`src/rtl/mux_scan_if.sv`:
```
// Bundle between the scan controller and its surroundings: request, mask, mux return, select and result word.
// Latency: none, wiring only.
// Backpressure: word_valid/word_ready handshake on the result word.
interface mux_scan_if;
    logic       start;
    logic [5:0] chan_en;
    logic       mux_y;
    logic [2:0] sel;
    logic [5:0] word;
    logic       word_valid;
    logic       word_ready;
    logic       busy;

    // Controller side
    modport master (
        input  start, chan_en, mux_y, word_ready,
        output sel, word, word_valid, busy
    );

    // Requester / mux / consumer side
    modport slave (
        output start, chan_en, mux_y, word_ready,
        input  sel, word, word_valid, busy
    );
endinterface

```
`src/rtl/mux_scan_ctrl.sv`:
```
// Steps the 6:1 mux select over enabled channels, samples mux_y after SETTLE edges each, packs a 6-bit word.
// Latency: N*SETTLE edges from accepted start to word_valid (1 edge when no channel is enabled).
// Backpressure: word and sel are held in HOLD until word_ready; start is ignored outside IDLE.
module mux_scan_ctrl #(
    parameter int SETTLE = 2
) (
    input  logic            clk,
    input  logic            rst_n,
    mux_scan_if.master      bus
);

    localparam logic [3:0] SETTLE_LD = 4'(SETTLE);

    typedef enum logic [1:0] {
        S_IDLE   = 2'd0,
        S_SETTLE = 2'd1,
        S_HOLD   = 2'd2
    } state_t;

    state_t     state_q, state_nxt;
    logic [2:0] sel_q, sel_nxt;
    logic [3:0] cnt_q, cnt_nxt;
    logic [5:0] en_q, en_nxt;
    logic [5:0] word_q, word_nxt;

    logic [2:0] first_idx;
    logic [2:0] next_idx;
    logic       next_vld;

    // Priority pick: lowest enabled channel in the incoming mask, and lowest latched channel above sel
    always_comb begin
        first_idx = 3'd0;
        next_idx  = 3'd0;
        next_vld  = 1'b0;
        for (int i = 5; i >= 0; i--) begin
            if (bus.chan_en[i]) begin
                first_idx = 3'(i);
            end
            if (en_q[i] && (3'(i) > sel_q)) begin
                next_idx = 3'(i);
                next_vld = 1'b1;
            end
        end
    end

    // Next-state and datapath updates; everything holds unless the current state says otherwise
    always_comb begin
        state_nxt = state_q;
        sel_nxt   = sel_q;
        cnt_nxt   = cnt_q;
        en_nxt    = en_q;
        word_nxt  = word_q;
        unique case (state_q)
            S_IDLE: begin
                if (bus.start) begin
                    en_nxt   = bus.chan_en;
                    word_nxt = 6'd0;
                    if (bus.chan_en != 6'd0) begin
                        sel_nxt   = first_idx;
                        cnt_nxt   = SETTLE_LD;
                        state_nxt = S_SETTLE;
                    end else begin
                        state_nxt = S_HOLD;
                    end
                end
            end
            S_SETTLE: begin
                if (cnt_q > 4'd1) begin
                    cnt_nxt = cnt_q - 4'd1;
                end else begin
                    // Settle window elapsed: capture this channel, then advance or finish
                    word_nxt[sel_q] = bus.mux_y;
                    if (next_vld) begin
                        sel_nxt = next_idx;
                        cnt_nxt = SETTLE_LD;
                    end else begin
                        state_nxt = S_HOLD;
                    end
                end
            end
            S_HOLD: begin
                if (bus.word_ready) begin
                    sel_nxt   = 3'd0;
                    state_nxt = S_IDLE;
                end
            end
            default: begin
                state_nxt = S_IDLE;
                sel_nxt   = 3'd0;
            end
        endcase
    end

    // State and datapath registers; reset drops any scan in flight and its partial word
    always_ff @(posedge clk or negedge rst_n) begin
        if (!rst_n) begin
            state_q <= S_IDLE;
            sel_q   <= 3'd0;
            cnt_q   <= 4'd0;
            en_q    <= 6'd0;
            word_q  <= 6'd0;
        end else begin
            state_q <= state_nxt;
            sel_q   <= sel_nxt;
            cnt_q   <= cnt_nxt;
            en_q    <= en_nxt;
            word_q  <= word_nxt;
        end
    end

    assign bus.sel        = sel_q;
    assign bus.word       = word_q;
    assign bus.word_valid = (state_q == S_HOLD);
    assign bus.busy       = (state_q != S_IDLE);

endmodule

```
`src/flat_wrapper.sv`:
```
// flat-port wrapper written by rule: the top's interface ports become plain ports
module mux_scan_ctrl_flat 
#(
    parameter int SETTLE = 2
)
  (clk, rst_n, bus_start, bus_chan_en, bus_mux_y, bus_word_ready, bus_sel, bus_word, bus_word_valid, bus_busy);
  mux_scan_if bus_i ();
  input  logic clk;
  input  logic rst_n;
  input wire logic [$bits(bus_i.start)-1:0] bus_start;
  input wire logic [$bits(bus_i.chan_en)-1:0] bus_chan_en;
  input wire logic [$bits(bus_i.mux_y)-1:0] bus_mux_y;
  input wire logic [$bits(bus_i.word_ready)-1:0] bus_word_ready;
  output wire logic [$bits(bus_i.sel)-1:0] bus_sel;
  output wire logic [$bits(bus_i.word)-1:0] bus_word;
  output wire logic [$bits(bus_i.word_valid)-1:0] bus_word_valid;
  output wire logic [$bits(bus_i.busy)-1:0] bus_busy;
  assign bus_i.start = bus_start;
  assign bus_i.chan_en = bus_chan_en;
  assign bus_i.mux_y = bus_mux_y;
  assign bus_i.word_ready = bus_word_ready;
  assign bus_sel = bus_i.sel;
  assign bus_word = bus_i.word;
  assign bus_word_valid = bus_i.word_valid;
  assign bus_busy = bus_i.busy;
  mux_scan_ctrl #(.SETTLE(SETTLE)) u_core (.clk(clk), .rst_n(rst_n), .bus(bus_i));
endmodule
```
`config.mk`:
```
export PLATFORM = asap7
export DESIGN_NAME = mux_scan_ctrl_flat
export DESIGN_NICKNAME = d
export VERILOG_FILES = /design/src/rtl/mux_scan_if.sv /design/src/rtl/mux_scan_ctrl.sv /design/src/flat_wrapper.sv
export SDC_FILE = /design/constraint.sdc
export NUM_CORES = 1
export LEC_CHECK = 0
export BUFFER_PORTS_ARGS = -buffer_cell BUFx2_ASAP7_75t_R
export CAP_MARGIN = 20
export CORE_ASPECT_RATIO = 1.75
export CORE_MARGIN = 1.5
export CORE_UTILIZATION = 25
export CORNER = TC
export CTS_CLUSTER_SIZE = 40
export DETAILED_ROUTE_END_ITERATION = 8
export HOLD_SLACK_MARGIN = 6.0
export PLACE_DENSITY_LB_ADDON = 0.1
export REMOVE_ABC_BUFFERS = 1
export SYNTH_ARGS = -nofsm -noshare
export SYNTH_HDL_FRONTEND = slang
export SYNTH_SLANG_ARGS = --single-unit
```
`constraint.sdc`:
```
# times in ps, capacitances in fF
create_clock -name clk -period 250 [get_ports clk]
set_clock_uncertainty 5 [all_clocks]
set_input_delay 25 -clock clk [delete_from_list [all_inputs] [get_ports clk]]
set_output_delay 25 -clock clk [all_outputs]
set_load 3 [all_outputs]
```
`asap7_excerpts/config.mk`:
```
# Excerpt of asap7/config.mk
# The design's config.mk overrides what is set with ?=.
export DONT_USE_CELLS          = *x1p*_ASAP7* *xp*_ASAP7*
export DONT_USE_CELLS          += SDF* ICG*
export MIN_ROUTING_LAYER       ?= M2
export MIN_CLK_ROUTING_LAYER   ?= M4
export MAX_ROUTING_LAYER       ?= M7
```
`asap7_excerpts/tech.lef`:
```
# Excerpt of asap7/lef/asap7_tech_1x_201209.lef
LAYER M2
  TYPE ROUTING ;
  DIRECTION HORIZONTAL ;
  WIDTH 0.018 ;
  PITCH 0.045 0.036 ;
END M2
LAYER M3
  TYPE ROUTING ;
  DIRECTION VERTICAL ;
  PITCH 0.036 ;
  WIDTH 0.018 ;
END M3
LAYER M4
  TYPE ROUTING ;
  DIRECTION HORIZONTAL ;
  PITCH 0.048 ;
  WIDTH 0.024 ;
END M4
LAYER M5
  TYPE ROUTING ;
  DIRECTION VERTICAL ;
  PITCH 0.048 ;
  WIDTH 0.024 ;
END M5
LAYER M6
  TYPE ROUTING ;
  DIRECTION HORIZONTAL ;
  PITCH 0.064 ;
  WIDTH 0.032 ;
END M6
LAYER M7
  TYPE ROUTING ;
  DIRECTION VERTICAL ;
  PITCH 0.064 ;
  WIDTH 0.032 ;
  TYPE ROUTING ;
  DIRECTION VERTICAL ;
END M7
# Excerpt of asap7/lef/asap7sc7p5t_28_R_1x_220121a.lef
SITE asap7sc7p5t
  CLASS CORE ;
  SIZE 0.054 BY 0.270 ;
END asap7sc7p5t
```
`asap7_excerpts/setRC.tcl`:
```
# Excerpt of asap7/setRC.tcl
# Resistance in kohm and capacitance in fF, per um of wire. Final timing uses extracted values instead.
set_layer_rc -layer M2 -resistance 4.62311E-02 -capacitance 1.84542E-01
set_layer_rc -layer M3 -resistance 3.63251E-02 -capacitance 1.53955E-01
set_layer_rc -layer M4 -resistance 2.03083E-02 -capacitance 1.89434E-01
set_layer_rc -layer M5 -resistance 1.93005E-02 -capacitance 1.71593E-01
set_layer_rc -layer M6 -resistance 1.18619E-02 -capacitance 1.76146E-01
set_layer_rc -layer M7 -resistance 1.25311E-02 -capacitance 1.47030E-01
set_wire_rc -signal -resistance 3.23151E-02 -capacitance 1.73323E-01
set_wire_rc -clock -resistance 5.13971E-02 -capacitance 1.44549E-01
```
`asap7_excerpts/cells.lib`:
```
/* Excerpt of the cell library that the flow read, with its values unchanged. It holds, for a
   selection of cell families, the type with the most total area after synthesis of run 1. Some
   cells of the worst setup path after layout of run 1 are included. Some of that path's arcs have
   their delay table, in full. Where several tables fit an arc's edges, the slowest sets its delay;
   tables that set no delay on this path are left out. All files have the units and conditions of
   the first. Other cells, attributes and tables are omitted. */
/* asap7/lib/NLDM/asap7sc7p5t_AO_RVT_TT_nldm_211120.lib.gz */
library (asap7sc7p5t_AO_RVT_TT_nldm_211120) {
  delay_model : table_lookup;
  capacitive_load_unit (1,ff);
  leakage_power_unit : "1pW";
  time_unit : "1ps";
  voltage_unit : "1V";
  nom_temperature : 25;
  nom_voltage : 0.7;
  operating_conditions (PVT_0P7V_25C) {
    process : 1;
    temperature : 25;
    voltage : 0.7;
  }
  lu_table_template (delay_template_7x7_x1) {
    variable_1 : input_net_transition;
    variable_2 : total_output_net_capacitance;
  }
  cell (AO21x1_ASAP7_75t_R) {
    area : 0.08748;
    leakage_power () {
      value : 121.333;
    }
    pin (Y) {
      direction : output;
      function : "(A1 * A2) + (B)";
    }
    pin (A1) {
      direction : input;
      capacitance : 0.556025;
      rise_capacitance : 0.556025;
      fall_capacitance : 0.547479;
    }
    pin (A2) {
      direction : input;
      capacitance : 0.57002;
      rise_capacitance : 0.57002;
      fall_capacitance : 0.56961;
    }
    pin (B) {
      direction : input;
      capacitance : 0.570737;
      rise_capacitance : 0.56451;
      fall_capacitance : 0.570737;
    }
  }
  cell (AOI211x1_ASAP7_75t_R) {
    area : 0.17496;
    pin (Y) {
      direction : output;
      function : "(!A1 * !B * !C) + (!A2 * !B * !C)";
      timing () {
        related_pin : "B";
        timing_sense : negative_unate;
        timing_type : combinational;
        when : "(!A1 * A2 * !C)";
        cell_rise (delay_template_7x7_x1) {
          index_1 ("5, 10, 20, 40, 80, 160, 320");
          index_2 ("0.72, 1.44, 2.88, 5.76, 11.52, 23.04, 46.08");
          values ( \
            "12.9564, 17.1978, 25.5818, 42.2558, 75.5367, 142.042, 275.055", \
            "14.2052, 18.4741, 26.8964, 43.6016, 76.8859, 143.404, 276.43", \
            "16.6929, 21.0094, 29.4314, 46.1178, 79.5266, 145.912, 278.906", \
            "20.1938, 25.3675, 34.4912, 51.2719, 84.687, 151.073, 284.113", \
            "25.2156, 31.6487, 42.6199, 61.351, 94.9702, 160.942, 294.46", \
            "31.5902, 40.0494, 54.1154, 77.2343, 114.653, 182.498, 314.935", \
            "39.9903, 51.1003, 69.4549, 99.2544, 145.014, 222.371, 355.777" \
          );
        }
      }
    }
    pin (A1) {
      direction : input;
      capacitance : 0.821352;
      rise_capacitance : 0.813361;
      fall_capacitance : 0.821352;
    }
    pin (A2) {
      direction : input;
      capacitance : 0.905058;
      rise_capacitance : 0.889274;
      fall_capacitance : 0.905058;
    }
    pin (B) {
      direction : input;
      capacitance : 0.880672;
      rise_capacitance : 0.866963;
      fall_capacitance : 0.880672;
    }
    pin (C) {
      direction : input;
      capacitance : 0.96419;
      rise_capacitance : 0.96419;
      fall_capacitance : 0.96351;
    }
  }
}
/* asap7/lib/NLDM/asap7sc7p5t_INVBUF_RVT_TT_nldm_220122.lib.gz */
library (asap7sc7p5t_INVBUF_RVT_TT_nldm_211120) {
  cell (INVx1_ASAP7_75t_R) {
    area : 0.04374;
    leakage_power () {
      value : 51.1588;
    }
    pin (Y) {
      direction : output;
      function : "!A";
    }
    pin (A) {
      direction : input;
      capacitance : 0.619928;
      rise_capacitance : 0.619928;
      fall_capacitance : 0.619647;
    }
  }
}
/* asap7/lib/NLDM/asap7sc7p5t_OA_RVT_TT_nldm_211120.lib.gz */
library (asap7sc7p5t_OA_RVT_TT_nldm_211120) {
  lu_table_template (delay_template_7x7_x1) {
    variable_1 : input_net_transition;
    variable_2 : total_output_net_capacitance;
  }
  cell (OAI21x1_ASAP7_75t_R) {
    area : 0.11664;
    pin (Y) {
      direction : output;
      function : "(!A1 * !A2) + (!B)";
      timing () {
        related_pin : "B";
        timing_sense : negative_unate;
        timing_type : combinational;
        when : "(!A1 * A2)";
        cell_fall (delay_template_7x7_x1) {
          index_1 ("5, 10, 20, 40, 80, 160, 320");
          index_2 ("0.72, 1.44, 2.88, 5.76, 11.52, 23.04, 46.08");
          values ( \
            "8.22744, 10.3949, 14.5718, 22.8155, 39.2879, 71.8663, 137.19", \
            "9.81541, 11.8825, 16.1018, 24.424, 40.7615, 73.4679, 138.733", \
            "12.418, 15.0063, 19.373, 27.5656, 44.0847, 76.5652, 142.019", \
            "15.9785, 19.4435, 25.0625, 34.3845, 50.7779, 83.1818, 148.368", \
            "20.6534, 25.3402, 32.9824, 45.1841, 64.108, 96.8758, 162.109", \
            "26.772, 32.9743, 43.1117, 59.5788, 85.2036, 123.983, 189.428", \
            "34.6669, 42.8067, 56.4126, 78.2367, 112.787, 164.733, 242.815" \
          );
        }
      }
    }
    pin (A1) {
      direction : input;
      capacitance : 1.1124;
      rise_capacitance : 1.1124;
      fall_capacitance : 1.09705;
    }
    pin (A2) {
      direction : input;
      capacitance : 0.952497;
      rise_capacitance : 0.952497;
      fall_capacitance : 0.952422;
    }
    pin (B) {
      direction : input;
      capacitance : 1.25069;
      rise_capacitance : 1.24855;
      fall_capacitance : 1.25069;
    }
  }
}
/* asap7/lib/NLDM/asap7sc7p5t_SEQ_RVT_TT_nldm_220123.lib */
library (asap7sc7p5t_SEQ_RVT_TT_nldm_220123) {
  cell (DFFASRHQNx1_ASAP7_75t_R) {
    area : 0.37908;
    leakage_power () {
      value : 288.555;
    }
    pin (QN) {
      direction : output;
      function : "IQN";
    }
    pin (CLK) {
      direction : input;
      capacitance : 0.462899;
      rise_capacitance : 0.462899;
      fall_capacitance : 0.461096;
    }
    pin (D) {
      direction : input;
      capacitance : 0.561679;
      rise_capacitance : 0.561679;
      fall_capacitance : 0.558755;
    }
    pin (RESETN) {
      direction : input;
      capacitance : 0.73979;
      rise_capacitance : 0.73979;
      fall_capacitance : 0.737324;
    }
    pin (SETN) {
      direction : input;
      capacitance : 1.07945;
      rise_capacitance : 1.07724;
      fall_capacitance : 1.07945;
    }
    ff (IQN,IQNN) {
      clear : "!SETN";
      clocked_on : "CLK";
      next_state : "!D";
      preset : "!RESETN";
    }
  }
}
/* asap7/lib/NLDM/asap7sc7p5t_SIMPLE_RVT_TT_nldm_211120.lib.gz */
library (asap7sc7p5t_SIMPLE_RVT_TT_nldm_211120) {
  cell (NAND2x1_ASAP7_75t_R) {
    area : 0.08748;
    leakage_power () {
      value : 91.2355;
    }
    pin (Y) {
      direction : output;
      function : "(!A) + (!B)";
    }
    pin (A) {
      direction : input;
      capacitance : 0.990183;
      rise_capacitance : 0.990183;
      fall_capacitance : 0.953971;
    }
    pin (B) {
      direction : input;
      capacitance : 0.990331;
      rise_capacitance : 0.988843;
      fall_capacitance : 0.990331;
    }
  }
}
```
Word-level counts from Yosys, hierarchy flattened. Index checks and enable logic that the tools add are counted. Widths: inputs -> output; s select.

Input bits: 11. Output and inout bits: 11. Register bits after elaboration: 21.

Muxes and demuxes: 39. Reductions and logical operators: 15. Equal/unequal tests: 9. $lt $le $gt $ge: 8. Add/subtract/negate cells: 1.

Operator list (number): $mux 3 (16); $mux 4 (4); $mux 6 (2); $pmux 6 s2 (1); $mux 2 (5); $pmux 3 s3 (1); $ne 2x2->1 const B (4); $pmux 4 s2 (1); $reduce_and 4->1 (2); $bwmux 6 (1); $gt 2x3->1 const A (2); $gt 3x3->1 const A (2); $logic_and 1x1->1 (6); $mux 1 (6); $pmux 2 s3 (1); $reduce_bool 6->1 (1); $reduce_and 5->1 (1); $gt 4x1->1 const B (1); $lt 3x4->1 const B (1); $ne 2x1->1 const B (2); $reduce_bool 2->1 (2); $sub 4x1->4 const B (1); $demux 1 s3 (1); $ge 3x1->1 const B (1); 7 further kinds (7).

Longest topological paths before layout. Gate-level depths: netlist of run 1.

Word-level depth: 10. Gate-level depth with buffers: 7.

Worst setup path before layout of run 1. OpenSTA, ideal clock, no wires.

Path type: register to register. Start point: register u_core.state_q[1]. End point: register u_core.sel_q[0], in the netlist u_core.bus.sel[0]. Path buffers: 1. Clock period less this slack: 265.3 ps. Stages on the path, launching flop included: 7. Library setup time: 19.4 ps. Data required time: 225.6 ps. Arrival time: 240.9 ps. Setup slack: -15.3 ps. Cells stage by stage: DFFASRHQNx1 -> BUFx2 -> OA211x2 -> AOI211x1 -> OAI21x1 -> NAND2x1 -> OA31x2.

Longest elaborated chain between the ends: 3. Elaborated cells between the ends (all ways): 10. Classes of those cells: eq/ne: 7; mux: 1; reduce/logical: 2.

RTL lines: start: declaration (RTL line mux_scan_ctrl.sv:20) `state_t state_q, state_nxt;`; start signal: assignment (RTL line mux_scan_ctrl.sv:103) `state_q <= state_nxt;`; $eq 2x1->1, or another cell as far along (RTL line mux_scan_ctrl.sv:53) `unique case (state_q)`; $ne 2x1->1 (no line) or $ne 2x2->1 (tied branches); $reduce_and 5->1 (no line); end signal: assignment (RTL line mux_scan_ctrl.sv:104) `sel_q <= sel_nxt;`; end: declaration (RTL line mux_scan_ctrl.sv:21) `logic [2:0] sel_q, sel_nxt;`.

Several ways; a longest one is shown, not always the timed one. A chain may end at the register's enable or synchronous reset.

Worst setup path after layout of run 1. Same ends and word-level chain as after synthesis.

Use of the excerpt's cells after synthesis of run 1.
Cells by type: DFFASRHQNx1 (number 20, total area 7.582 µm²); AO21x1 (number 18, total area 1.575 µm²); INVx1 (number 20, total area 0.875 µm²); NAND2x1 (number 10, total area 0.875 µm²); OAI21x1 (number 4, total area 0.467 µm²); AOI211x1 (number 1, total area 0.175 µm²); other types (22) (number 75, total area 7.450 µm²); total (number 148, total area 18.998 µm²).

Cell delays on the worst setup path of the routed design of run 1. Loads are pin plus wire capacitance. Wire resistance can move a delay away from a plain table lookup.

Path type: register to register. Clock arrival at the launching flip-flop: 53.0 ps.

Arc by arc: DFFASRHQNx1 (timing arc CLK->QN, edges rise->fall, wire delay to the input 0.0 ps, slew at the input 23.4 ps, output load 4.83 fF, cell delay 82.2 ps, output arrival 135.2 ps); NAND2x1 (timing arc B->Y, edges fall->rise, wire delay to the input 0.3 ps, slew at the input 53.4 ps, output load 2.48 fF, cell delay 31.1 ps, output arrival 166.6 ps); NOR3x1 (timing arc A->Y, edges rise->fall, wire delay to the input 0.4 ps, slew at the input 35.9 ps, output load 1.15 fF, cell delay 18.4 ps, output arrival 185.3 ps); AOI211x1 (timing arc B->Y, edges fall->rise, wire delay to the input 0.1 ps, slew at the input 19.6 ps, output load 2.12 fF, cell delay 24.8 ps, output arrival 210.3 ps); OAI21x1 (timing arc B->Y, edges rise->fall, wire delay to the input 0.2 ps, slew at the input 37.0 ps, output load 5.31 fF, cell delay 31.6 ps, output arrival 242.1 ps); NAND2x1 (timing arc B->Y, edges fall->rise, wire delay to the input 0.5 ps, slew at the input 42.9 ps, output load 0.70 fF, cell delay 18.1 ps, output arrival 260.7 ps); OA31x2 (timing arc B1->Y, edges rise->rise, wire delay to the input 0.1 ps, slew at the input 18.8 ps, output load 0.64 fF, cell delay 29.1 ps, output arrival 289.9 ps).

Arrival time: 290.0 ps. Data required time: 281.6 ps. Setup slack: -8.4 ps.

==> results of run 1 <==
-- routing by layer --
layer	track usage, %	up-vias	wire, µm
M7	0	-	0
M6	0	0	0
M5	1.829	0	17
M4	1.138	15	22
M3	10.81	53	286
M2	7.717	907	167
M1	-	664	-
-- worst register-to-register path, stage delays in order (launching register included) --
cell         delay [ps]
DFFASRHQNx1          82
NAND2x1              31
NOR3x1               19
AOI211x1             25
OAI21x1              32
NAND2x1              19
OA31x2               29
-- cells by family after synthesis --
family                 after synthesis
AO/OA/AOI/OAI                       48
buffers and inverters               28
flip-flops                          20
other                                1
AND/OR/NAND/NOR                     51
-- flip-flops by register name, summed over array words and instances (netlist names) --
name             cells
u_core.bus.sel       3
u_core.bus.word      6
u_core.cnt_q         4
u_core.en_q          5
u_core.state_q       2
-- final cells by class --
class	instances	area (µm²)
Fill cell	419	45.85
Multi-Input combinational cell	99	10.05
Sequential cell	20	7.582
Timing Repair Buffer	69	5.788
Tap cell	84	2.449
Inverter	22	1.021
Tie cell	20	0.8748
Clock buffer	4	0.4811
-- placed cells by master, fill, tap and decap left out, types with 7 or more instances in the layout --
master and n:
OR3x1 10, NAND2x1 10, AO32x1 8, OA21x2 7, BUFx2 29, AO21x1 18, TIEHIx1 20, INVx1 19
DFFASRHQNx1 20, BUFx3 37
-- final timing paths --
check / from / endpoint / cells after the start
worst min register to register: u_core.cnt_q[0] / u_core.cnt_q[0] / 1
worst min-delay path: bus_mux_y / u_core.bus.word[1] / 3
max in group asynchronous: rst_n / u_core.state_q[0] / 3
min in group asynchronous: rst_n / u_core.bus.word[2] / 3
worst max-delay path: u_core.state_q[1] / u_core.bus.sel[0] / 6
worst max register to register: u_core.state_q[1] / u_core.bus.sel[0] / 6
-- power breakdown --
part	internal, µW	leakage (µW)	switching, µW
Clock	35.1	0.000597	31.0
Combinational	290	0.0164	256
Sequential	137	0.00322	33.5
Total	462	0.0202	320
-- what timing repair did --
item / in CTS / in global routing
resized for setup: 2 / 7
hold endpoints to repair: 25 / 0
setup buffers: 5 / 3
pin swaps: 7 / 5
setup endpoints to repair: 8 / 16
hold buffers: 10 / 0
-- per-stage QoR --
step	cell area [µm²]	utilization, %
after CTS	27.70	37.39
after detailed placement	26.03	35.12
after global routing	28.24	38.11
after global placement	26.03	35.12
after floorplan	19.30	-
final	28.24	38.11
==> impl_metrics.json, run 1 <==
{
  "clockRootBuffer": "BUFx4",
  "dp_slack_ps": -8.438,
  "layout_min_cycle_time_ps": 258.4,
  "path_delay_family": "compound AO/OA/AOI/OAI gates",
  "critPathKind": "reg -> reg",
  "start_kind": "flip-flop",
  "synth_compound_area_share_pct": 27.40,
  "cts_tree": "done",
  "drc": 0,
  "synth_top_area_cell": "DFFASRHQNx1",
  "first_pass_iters": 2,
  "arrival_ps": 290,
  "syn_avg_cell_area_um2": 0.1284,
  "drv_slew": 0,
  "cts_buffers": 3,
  "synth_commonest_cells": "DFFASRHQNx1 (20), INVx1 (20), AO21x1 (18)",
  "io_pins": 22,
  "stdcell_count": 318,
  "cts_max_path_buffers": 2,
  "area_growth_pct": 48.66,
  "status": "finished with violations",
  "path_max_fanout": 6,
  "grt_overflow": 0,
  "path_clk_slew_ps": 23,
  "netlist_area_um2": 19.00,
  "drive_gt1_share_pct": 43.59,
  "max_freq_ghz": 3.870,
  "failed_checks": "negative setup slack",
  "drt_wl_total_um": 493,
  "via_per_inst": 5.154,
  "initial_core_util_pct": 25.64,
  "tns_ps": -40.84,
  "detail-route-antenna-nets": 0,
  "ys_ff_latch": 20,
  "powerDensity_nw_per_um2": 27700,
  "p_leak_uw": 0.02023,
  "yosys_warnings": 1,
  "syn-instance-count": 148,
  "synth-adder-area-share_pct": 0,
  "synth_xor_area_share_pct": 0,
  "drt-wirelength-per-cell_um": 1.550,
  "relSlewSlack_pct": 70.93,
  "die_w_um": 9.589,
  "async_flop_share_pct": 100.0,
  "die-area_um2": 139.3,
  "worst_pin_slew_ps": 93.03,
  "hold_viol_final": 0,
  "synth-simple-area-share_pct": 24.48,
  "finalNetCount": 246,
  "grt_pass1_wl_um": 766,
  "setup_viol": 6,
  "synth_cell_type_count": 28,
  "portBuffers": 21,
  "grt_pass1_vias": 1625,
  "core.rowCount": 42,
  "vias": 1639,
  "cp.required_ps": 282,
  "dp_hpwl_um": 403.2,
  "htreeDepth": 1,
  "setup_slack_ps": -8.398,
  "regToRegSetupSlack_ps": -8,
  "synth_comb_area_leader": "compound AO/OA/AOI/OAI gates",
  "hp-class": "in -> reg",
  "cap_violations": 0,
  "core_area_um2": 74.10,
  "drt_iter0_drc": 27,
  "globalplace.congestion": 0.5227,
  "slowest_stage": "DFFASRHQNx1",
  "synthFlopType": "DFFASRHQNx1",
  "yosysSeqAreaShare_pct": 39.91,
  "crit_chain": "NAND2x1 -> NOR3x1 -> AOI211x1 -> OAI21x1 -> NAND2x1 -> OA31x2",
  "timing.final.crit_share_pct": 103.4,
  "rsz0062_at_grt": "true",
  "grt_max_degree": 21,
  "clk_latency_ps": 53,
  "clock-sinks": 20,
  "dp_cells": 296,
  "peakVddDrop_mv": 4.045,
  "cpPeakStageDelay_ps": 82,
  "crit_buf_inv": 0,
  "yosysTopAreaCellShare_pct": 39.91,
  "crit_top_cell": "NAND2x1",
  "diodes": 0,
  "synth.area.top_cells": "DFFASRHQNx1 (40%), AO21x1 (8.3%), AO32x1 (4.9%)",
  "die_h_um": 14.53,
  "holdWs_ps": 7.869,
  "power_uw": 782.3,
  "critPathCaptureType": "flip-flop",
  "grt.total_usage_pct": 4.505
}
No activity file was read; power rests on OpenSTA's default activity.
==> run 2: changes to the inputs <==
==> constraint.sdc (replaced) <==
# times in ps, capacitances in fF
create_clock -name clk -period 250 [get_ports clk]
set_clock_uncertainty 5 [all_clocks]
set_input_delay 12.5 -clock clk [delete_from_list [all_inputs] [get_ports clk]]
set_output_delay 12.5 -clock clk [all_outputs]
set_load 3 [all_outputs]
==> run 2 against run 1 <==
  * Non-clock buffer count rose by 2
  * Maximum frequency increased by 0.38%
  * Sequential power about the same
  * Count of clock-buffer cells in the layout unchanged
  * Design area is 0.10% lower
  * The run still ends with negative setup slack unresolved
  * Critical endpoint unchanged
  * Register-to-register slack about the same
  * Largest power group unchanged
==> impl_metrics.json, run 2 (synthesis results as in run 1) <==
{
  "first_pass_iters": 3,
  "rsz0062_at_grt": "true",
  "grt_overflow": 0,
  "powerDensity_nw_per_um2": 27230,
  "core_area_um2": 74.10,
  "max_freq_ghz": 3.885,
  "die_w_um": 9.589,
  "wl_m2_um": 173,
  "seqCellArea_um2": 7.582,
  "power_uw": 768.2,
  "via_per_inst": 5.178,
  "grt_max_degree": 21,
  "fillers": 419,
  "vias": 1657,
  "crit_start": "u_core.state_q[1]",
  "htreeDepth": 1,
  "peakVddDrop_mv": 4.029,
  "detail-route-antenna-nets": 0,
  "hp-class": "in -> reg",
  "hold_viol_final": 0,
  "stdcell_count": 320,
  "initial_core_util_pct": 25.64,
  "dp_slack_ps": -8.438,
  "final_common_cell": "BUFx2",
  "clockRootBuffer": "BUFx4",
  "drv_slew": 0,
  "failed_checks": "negative setup slack",
  "placed_area_um2": 26.03,
  "cap_violations": 0,
  "final_cell_mix": "BUFx2 (36), BUFx3 (32), INVx1 (20), DFFASRHQNx1 (20), TIEHIx1 (20)",
  "setup_viol": 6,
  "clock-sinks": 20,
  "setup_slack_ps": -7.408,
  "globalplace.congestion": 0.5227,
  "dp_cells": 296,
  "drt-wirelength-per-cell_um": 1.553,
  "multi_input_area_um2": 9.987,
  "wl_m3_um": 289,
  "timing.final.crit_share_pct": 103.0,
  "clk_latency_ps": 53,
  "drive_gt1_share_pct": 43.64,
  "grt.total_usage_pct": 4.499,
  "drt_wl_total_um": 497,
  "path_clk_slew_ps": 23,
  "arrival_ps": 289,
  "die-area_um2": 139.3,
  "drt_iter0_drc": 30,
  "cts_max_path_buffers": 2,
  "drc": 0,
  "dp_hpwl_um": 403.2,
  "holdWs_ps": 9.587,
  "diodes": 0,
  "finalNetCount": 248,
  "area_growth_pct": 48.50,
  "start_kind": "flip-flop",
  "wl_m4_um": 19,
  "grt_pass1_wl_um": 766,
  "hold_start": "bus_chan_en[1]",
  "path_max_fanout": 6,
  "critPathKind": "reg -> reg",
  "finalInstanceArea_um2": 28.21,
  "status": "finished with violations",
  "die_h_um": 14.53,
  "p_leak_uw": 0.01997,
  "layout_min_cycle_time_ps": 257.4,
  "io_pins": 22,
  "rr_startpoint": "u_core.state_q[1]",
  "cts_buffers": 3,
  "critPathCaptureType": "flip-flop",
  "cp.required_ps": 282,
  "core.rowCount": 42,
  "grt_pass1_vias": 1639,
  "largest_reg_flops": 6,
  "worst_pin_slew_ps": 92.99,
  "portBuffers": 21,
  "relSlewSlack_pct": 70.94,
  "cts_tree": "done"
}
-- run 2: cell types whose count changed in the layout (fill, tap and decap cells not counted), sizes merged --
cell,before,now
BUF,73,75
-- run 2: worst max-delay path: stages (launching register included) --
cell	delay, ps
DFFASRHQNx1	82
NAND2x1	31
NOR3x1	18
AOI211x1	25
OAI21x1	32
NAND2x1	18
OA31x2	29
-- run 2: repair_timing --
| item | in CTS | in global routing |
|---|---|---|
| endpoints found under the setup margin | 7 | 13 |
| setup buffers | 4 | 1 |
| endpoints found under the hold margin | 32 | 0 |
| pin swaps | 7 | 4 |
| resized for setup | 0 | 5 |
| hold buffers | 15 | 0 |
-- run 2: layer usage --
layer	global-route usage, %	vias to the layer above	part of all wire, %
M1	-	668	-
M3	10.78	42	58
M7	0	-	0
M5	1.829	0	3.0
M2	7.769	934	35
M4	1.078	13	3.8
M6	0	0	0
-- run 2: final cells by class --
class / instances / share of cell area, %
Inverter: 22 / 3.566
Sequential cell: 20 / 26.87
Clock buffer: 4 / 1.705
Tap cell: 84 / 8.682
Multi-Input combinational cell: 99 / 35.40
Timing Repair Buffer: 71 / 20.67
Tie cell: 20 / 3.101
-- run 2: stage by stage --
step | utilization [%] | setup TNS [ps]
6_report | 38.08 | -34.64
2_1_floorplan | - | -349.8
4_1_cts | 37.72 | -39.45
5_1_grt | 38.08 | -96.11
3_3_place_gp | 35.12 | -24.24
3_5_place_dp | 35.12 | -22.55
-- run 2: path summary, 6_finish.rpt --
check,endpoint,slack (ps),cells past startpoint
min,u_core.en_q[1],10,4
max in group asynchronous,u_core.en_q[5],206,4
max reg2reg,u_core.bus.sel[0],-7,6
min reg2reg,u_core.cnt_q[0],61,1
min in group asynchronous,u_core.bus.word[2],11,4
max,u_core.bus.sel[0],-7,6
-- run 2: where the power goes --
| part | switching (µW) | internal (µW) |
|---|---|---|
| clock network | 30.9 | 35.1 |
| registers | 33.5 | 137 |
| logic | 253 | 279 |
